`src/rtl/lcd_bus_decoder.sv`:
```
// HD44780-style responder for the 6-bit character-LCD bus: decodes E strobes into
// nibbles and bytes, tracks the DDRAM address, mirrors a 2x16 display and flags protocol errors.
module lcd_bus_decoder #(
    parameter int         BUSY_CYCLES = 40,
    parameter logic [7:0] CLR_CHAR    = 8'h20
) (
    input  logic       clk,
    input  logic       reset,
    input  logic [5:0] lcd,
    input  logic [4:0] rd_addr,
    output logic [7:0] rd_data,
    output logic       byte_valid,
    output logic [7:0] byte_out,
    output logic       byte_rs,
    output logic       mode4,
    output logic [6:0] ddram_addr,
    output logic       busy,
    output logic       err
);
    typedef enum logic [1:0] {INIT8, NIB_HI, NIB_LO, SWEEP} state_t;

    state_t      state_reg;
    state_t      ret_reg;
    logic [5:0]  lcd_q;
    logic        strobe;
    logic        s_rs;
    logic [3:0]  s_nib;
    logic [3:0]  hi_reg;
    logic        hi_rs_reg;
    logic        dec_reg;
    logic        id_reg;
    logic        start_reg;
    logic [4:0]  sweep_idx_reg;
    logic [15:0] busy_cnt_reg;
    logic [7:0]  hl_byte;

    logic [7:0]  mem [0:31];
    logic        mem_we;
    logic [4:0]  mem_wa;
    logic [7:0]  mem_wd;

    function automatic logic [6:0] step(input logic [6:0] a, input logic inc);
        logic [6:0] r;
        if (inc) begin
            if (a == 7'h0F)      r = 7'h40;
            else if (a == 7'h4F) r = 7'h00;
            else                 r = a + 7'd1;
        end else begin
            if (a == 7'h00)      r = 7'h4F;
            else if (a == 7'h40) r = 7'h0F;
            else                 r = a - 7'd1;
        end
        return r;
    endfunction

    assign strobe  = lcd_q[5] & ~lcd[5];
    assign s_rs    = lcd_q[4];
    assign s_nib   = lcd_q[3:0];
    assign hl_byte = {hi_reg, s_nib};
    assign busy    = (state_reg == SWEEP) || (busy_cnt_reg != 16'd0);

    // Sweep and data writes never coincide: a byte is only pending outside a sweep.
    always_comb begin
        mem_we = 1'b0;
        mem_wa = {ddram_addr[6], ddram_addr[3:0]};
        mem_wd = byte_out;
        if (state_reg == SWEEP) begin
            mem_we = 1'b1;
            mem_wa = sweep_idx_reg;
            mem_wd = CLR_CHAR;
        end else if (byte_valid && dec_reg && byte_rs) begin
            mem_we = 1'b1;
        end
    end

    always_ff @(posedge clk) begin
        if (mem_we)
            mem[mem_wa] <= mem_wd;
    end

    always_ff @(posedge clk) begin
        if (reset)
            rd_data <= 8'h00;
        else
            rd_data <= mem[rd_addr];
    end

    always_ff @(posedge clk) begin
        if (reset) begin
            lcd_q         <= 6'd0;
            state_reg     <= INIT8;
            ret_reg       <= INIT8;
            hi_reg        <= 4'd0;
            hi_rs_reg     <= 1'b0;
            byte_valid    <= 1'b0;
            byte_out      <= 8'h00;
            byte_rs       <= 1'b0;
            dec_reg       <= 1'b0;
            mode4         <= 1'b0;
            ddram_addr    <= 7'h00;
            id_reg        <= 1'b1;
            err           <= 1'b0;
            start_reg     <= 1'b1;
            sweep_idx_reg <= 5'd0;
            busy_cnt_reg  <= 16'd0;
        end else begin
            lcd_q      <= lcd;
            byte_valid <= 1'b0;
            dec_reg    <= 1'b0;
            start_reg  <= 1'b0;
            if (busy_cnt_reg != 16'd0)
                busy_cnt_reg <= busy_cnt_reg - 16'd1;
            if (strobe && busy)
                err <= 1'b1;

            if (start_reg) begin
                state_reg     <= SWEEP;
                sweep_idx_reg <= 5'd0;
            end else begin
                case (state_reg)
                    INIT8: if (strobe) begin
                        byte_valid   <= 1'b1;
                        byte_out     <= {s_nib, 4'h0};
                        byte_rs      <= s_rs;
                        busy_cnt_reg <= 16'(BUSY_CYCLES);
                        if (s_nib == 4'h2) begin
                            mode4     <= 1'b1;
                            state_reg <= NIB_HI;
                        end else if (s_nib != 4'h3) begin
                            err <= 1'b1;
                        end
                    end
                    NIB_HI: if (strobe) begin
                        hi_reg    <= s_nib;
                        hi_rs_reg <= s_rs;
                        state_reg <= NIB_LO;
                    end
                    NIB_LO: if (strobe) begin
                        byte_valid <= 1'b1;
                        byte_out   <= hl_byte;
                        byte_rs    <= hi_rs_reg;
                        dec_reg    <= 1'b1;
                        if (s_rs != hi_rs_reg)
                            err <= 1'b1;
                        // Clear starts its sweep immediately so busy covers N+1..N+32.
                        if (!hi_rs_reg && hl_byte == 8'h01) begin
                            state_reg     <= SWEEP;
                            ret_reg       <= NIB_HI;
                            sweep_idx_reg <= 5'd0;
                        end else begin
                            state_reg    <= NIB_HI;
                            busy_cnt_reg <= 16'(BUSY_CYCLES);
                        end
                    end
                    SWEEP: begin
                        sweep_idx_reg <= sweep_idx_reg + 5'd1;
                        if (sweep_idx_reg == 5'd31)
                            state_reg <= ret_reg;
                    end
                    default: state_reg <= INIT8;
                endcase
            end

            if (byte_valid && dec_reg) begin
                if (byte_rs) begin
                    ddram_addr <= step(ddram_addr, id_reg);
                end else if (byte_out == 8'h01) begin
                    ddram_addr <= 7'h00;
                    id_reg     <= 1'b1;
                end else if (byte_out == 8'h02 || byte_out == 8'h03) begin
                    ddram_addr <= 7'h00;
                end else if (byte_out[7:2] == 6'b000001) begin
                    id_reg <= byte_out[1];
                end else if (byte_out[7]) begin
                    if (byte_out[6:4] == 3'b000 || byte_out[6:4] == 3'b100)
                        ddram_addr <= byte_out[6:0];
                    else
                        err <= 1'b1;
                end
            end
        end
    end
endmodule

```
`config.mk`:
```
export PLATFORM = asap7
export DESIGN_NAME = lcd_bus_decoder
export DESIGN_NICKNAME = d
export VERILOG_FILES = /design/src/rtl/lcd_bus_decoder.sv
export SDC_FILE = /design/constraint.sdc
export NUM_CORES = 1
export LEC_CHECK = 0
export BUFFER_PORTS_ARGS = -buffer_cell BUFx2_ASAP7_75t_R
export CORE_UTILIZATION = 46
export CORNER = WC
export DETAILED_ROUTE_END_ITERATION = 8
export HOLD_SLACK_MARGIN = 12.0
export PLACE_DENSITY = 0.69
export SYNTH_ARGS = -nofsm -noshare
export SYNTH_HDL_FRONTEND = slang
export SYNTH_SLANG_ARGS = --single-unit
```
`constraint.sdc`:
```
# times in ps, capacitances in fF
create_clock -name clk -period 530 [get_ports clk]
set_input_delay 132.5 -clock clk [delete_from_list [all_inputs] [get_ports clk]]
set_output_delay 132.5 -clock clk [all_outputs]
set_load 1 [all_outputs]
```
==> summary.txt <==
Status: completed
First-pass DRT Iterations: 4
Hold WC Path Type: in2reg
Area growth syn-to-layout: 4.042%
Crit-path max FO: 3
Fmax: 1.923 GHz
Slew Limit Headroom: 49.21%
CP max stage delay: 89 ps
Tcrit/Tclk final: 98.09%
CP endpoint: busy
Final Routed Wirelength: 5.387 mm
Critical Path Start: busy_cnt_reg[15]
Yosys warnings: 1
Flop-to-flop setup slack: 24 ps
GRT Util Overall: 10.36%
NumNets Final: 1869
Worst setup EP type: output port
Peak VDD IR: 0.002602 V
Worst-case reg-to-reg path depth: 9
Starting density of the core: 46.59%
Slew @ Worst Pin: 162.5 ps
CTS sink count: 321
Core area: 507.0 sq um
Max-cap viol count: 0
Most frequent cells in the layout: DFFHQNx1 (321), AND3x1 (229), AO21x1 (183), INVx1 (176), AOI21x1 (164)
Cell chain of the critical path: AND4x2, AND4x1, NAND2x1, BUFx2
Vias in the first global route: 14610
Final worst slack: 10.11 ps
Mean area per synthesized cell: 0.1271 sq um
Placement row count: 83
Detailed Place HPWL: 3.661 mm
Crit path launch type: register
Max-slew violation count: 0
Largest net degree at the start of global routing: 42
Worst reg2reg endpoint: mem[7][1]
CTS tree: done
Number of flip-flops in the largest register: 256
NetSw: 0.0003590 W
DR vias/cell: 8.242
Internal cell power: 0.0009897 W
Tmin final: 519.9 ps
Antenna diodes: 0
Mapped cell area: 236.3 sq um
CTS H-Tree Depth: 1
Cts bufs inserted: 19
Maximum clock insertion buffer count: 3
Final Hold Fails: 0
PwrDens: 5500 nW/um^2
Via Count: 16760
Yosys reg bits: 321
Die X: 24.66 microns
Synth Instances: 1859
Port bufs: 40
DR iter-0 viols: 401
CP Class: reg2out
Distinct cell type count after synthesis: 41
Dpl ws: 23.71 ps
Leakage power total: 3125 nW
Most common cell after layout, fill and taps aside: DFFHQNx1
Residual DRC count: 0
ANT nets after route: 0
Slowest CP cell: DFFHQNx1
Worst-path clk slew: 24 ps
Worst Hold Depth: 2
Gp weighted congestion: 0.5754
Comb power frac: 19.7%
Clock share of power: 30.1%
WP data arrival: 387 ps
Global-route wire length before repair: 8.123 mm
# IOs: 41
Sequential Power Share: 50.2%
Req. time, crit path: 398 ps
Die span in y: 24.66 microns
Root Buffer: BUFx8
WL/cell: 2.650 microns
Pwr Total: 0.001352 W
Die area: 608.2 sq um
Worst skew pair latency: 127 ps
Fraction of layout cells with a size suffix above 1: 24.37%
Clock Skews: 12.37 ps
Grt total ovfl: 0
Syn Nets: 1872
R2R Path Start: state_reg[0]
Sequential fraction of the synthesis area: 39.62%
Setup violators final: 0
RSZ-0062 raised after global routing: true
Sw frac: 26.55%
Layout fillers: 2523
[synthesized netlist by cell type]
library cell,n,share of area (%)
OR4x1,17,0.73
NOR2x2,6,0.37
XNOR2x2,10,0.68
AOI21x1,164,8.1
OR3x1,66,2.4
NAND2x2,11,0.68
BUFx5,1,0.049
OAI21x1,20,0.99
NOR2x1,70,2.6
AO222x2,8,0.59
OR2x2,10,0.37
BUFx12f,4,0.44
OAI22x1,4,0.25
AO221x1,10,0.62
AOI211x1,8,0.59
INVx1,177,3.3
NAND3x1,4,0.27
OR5x1,4,0.20
BUFx4f,9,0.44
AO22x1,1,0.056
BUFx3,38,1.4
NAND2x1,115,4.3
AO32x1,4,0.20
AND4x1,10,0.43
AND5x1,7,0.35
OA21x2,45,1.9
DFFHQNx1,321,40
AND2x4,3,0.19
OA211x2,103,5.1
XOR2x2,2,0.14
INVx2,3,0.074
AND2x2,45,1.7
AO31x2,1,0.099
AO21x1,183,6.8
BUFx2,98,3.0
OA31x2,2,0.19
NOR3x1,1,0.068
AND3x1,229,8.5
BUFx6f,17,1.0
AO21x2,27,1.2
OA22x2,1,0.062
[cells by family (layout without fill, tap and decap cells)]
logic type      count (synthesis)  count (layout)  synth area share, %
buf+inv                       347             355                9.769
xor+xnor                       12              12               0.8146
compound gates                581             581                26.70
flops                         321             321                39.62
simple gates                  598             598                23.09
[worst min-delay path by stage]
stage	end	slack, ps	startpoint
final	lcd_q[4]	36	lcd[4]
after global routing	lcd_q[4]	29	lcd[4]
after CTS	lcd_q[3]	31	lcd[3]
after detailed placement	mem[5][5]	78	mem[5][5]
after global placement	mem[16][5]	78	mem[16][5]
after floorplan	mem[24][5]	76	mem[24][5]
[what timing repair did]
item,4_1_cts,5_1_grt
pin swaps,0,2
setup endpoints to repair,1,19
setup buffers,12,4
resized for setup,0,3
hold buffers,0,0
cloned,0,0
[per-stage QoR]
stage / setup TNS [ps] / utilization, % / hold WS [ps] / instance area [sq um] / cells
2_1_floorplan: 0 / - / 75.78 / 236.3 / 1859
3_3_place_gp: 0 / 46.77 / 77.86 / 237.1 / 1985
3_5_place_dp: 0 / 46.77 / 78.38 / 237.1 / 1985
4_1_cts: 0 / 48.40 / 31.16 / 245.4 / 2029
5_1_grt: -2.670 / 48.48 / 29.26 / 245.8 / 2033
6_report: 0 / 48.48 / 36.12 / 245.8 / 2033
[per-layer routing]
layer / GRT usage (%) / vias up / wire (microns)
M1: - / 6373 / -
M2: 25.91 / 9298 / 2088
M3: 20.98 / 1009 / 2626
M4: 1.834 / 77 / 559
M5: 1.510 / 0 / 113
M6: 0 / 0 / 0
M7: 0 / - / 0
[power by group through the flow]
stage / logic [W] / registers [W] / clock network (W)
2_1_floorplan: 0.000221 / 0.000699 / 0
3_3_place_gp: 0.000246 / 0.000704 / 0
3_5_place_dp: 0.000248 / 0.000705 / 0
4_1_cts: 0.000263 / 0.000679 / 0.000409
5_1_grt: 0.000278 / 0.000681 / 0.000426
6_report: 0.000266 / 0.000679 / 0.000407
[cell type report]
type / count / area, sq um / share of cell area, %
timing repair buffer: 143 / 12.41 / 5.048
clock buffer: 28 / 6.882 / 2.800
multi-input combinational: 1191 / 119.6 / 48.66
sequential: 321 / 93.60 / 38.08
clock inverter: 4 / 0.5395 / 0.2195
inverter: 180 / 7.932 / 3.227
tap: 166 / 4.841 / 1.969
[worst max-delay path, delay by kind of cell, from the launching register on]
| kind | cells | cell delay (ps) |
|---|---|---|
| buffers and inverters | 1 | 35 |
| AND/OR/NAND/NOR | 3 | 137 |
| flip-flops | 1 | 89 |
(Power assumes the default switching activity.)
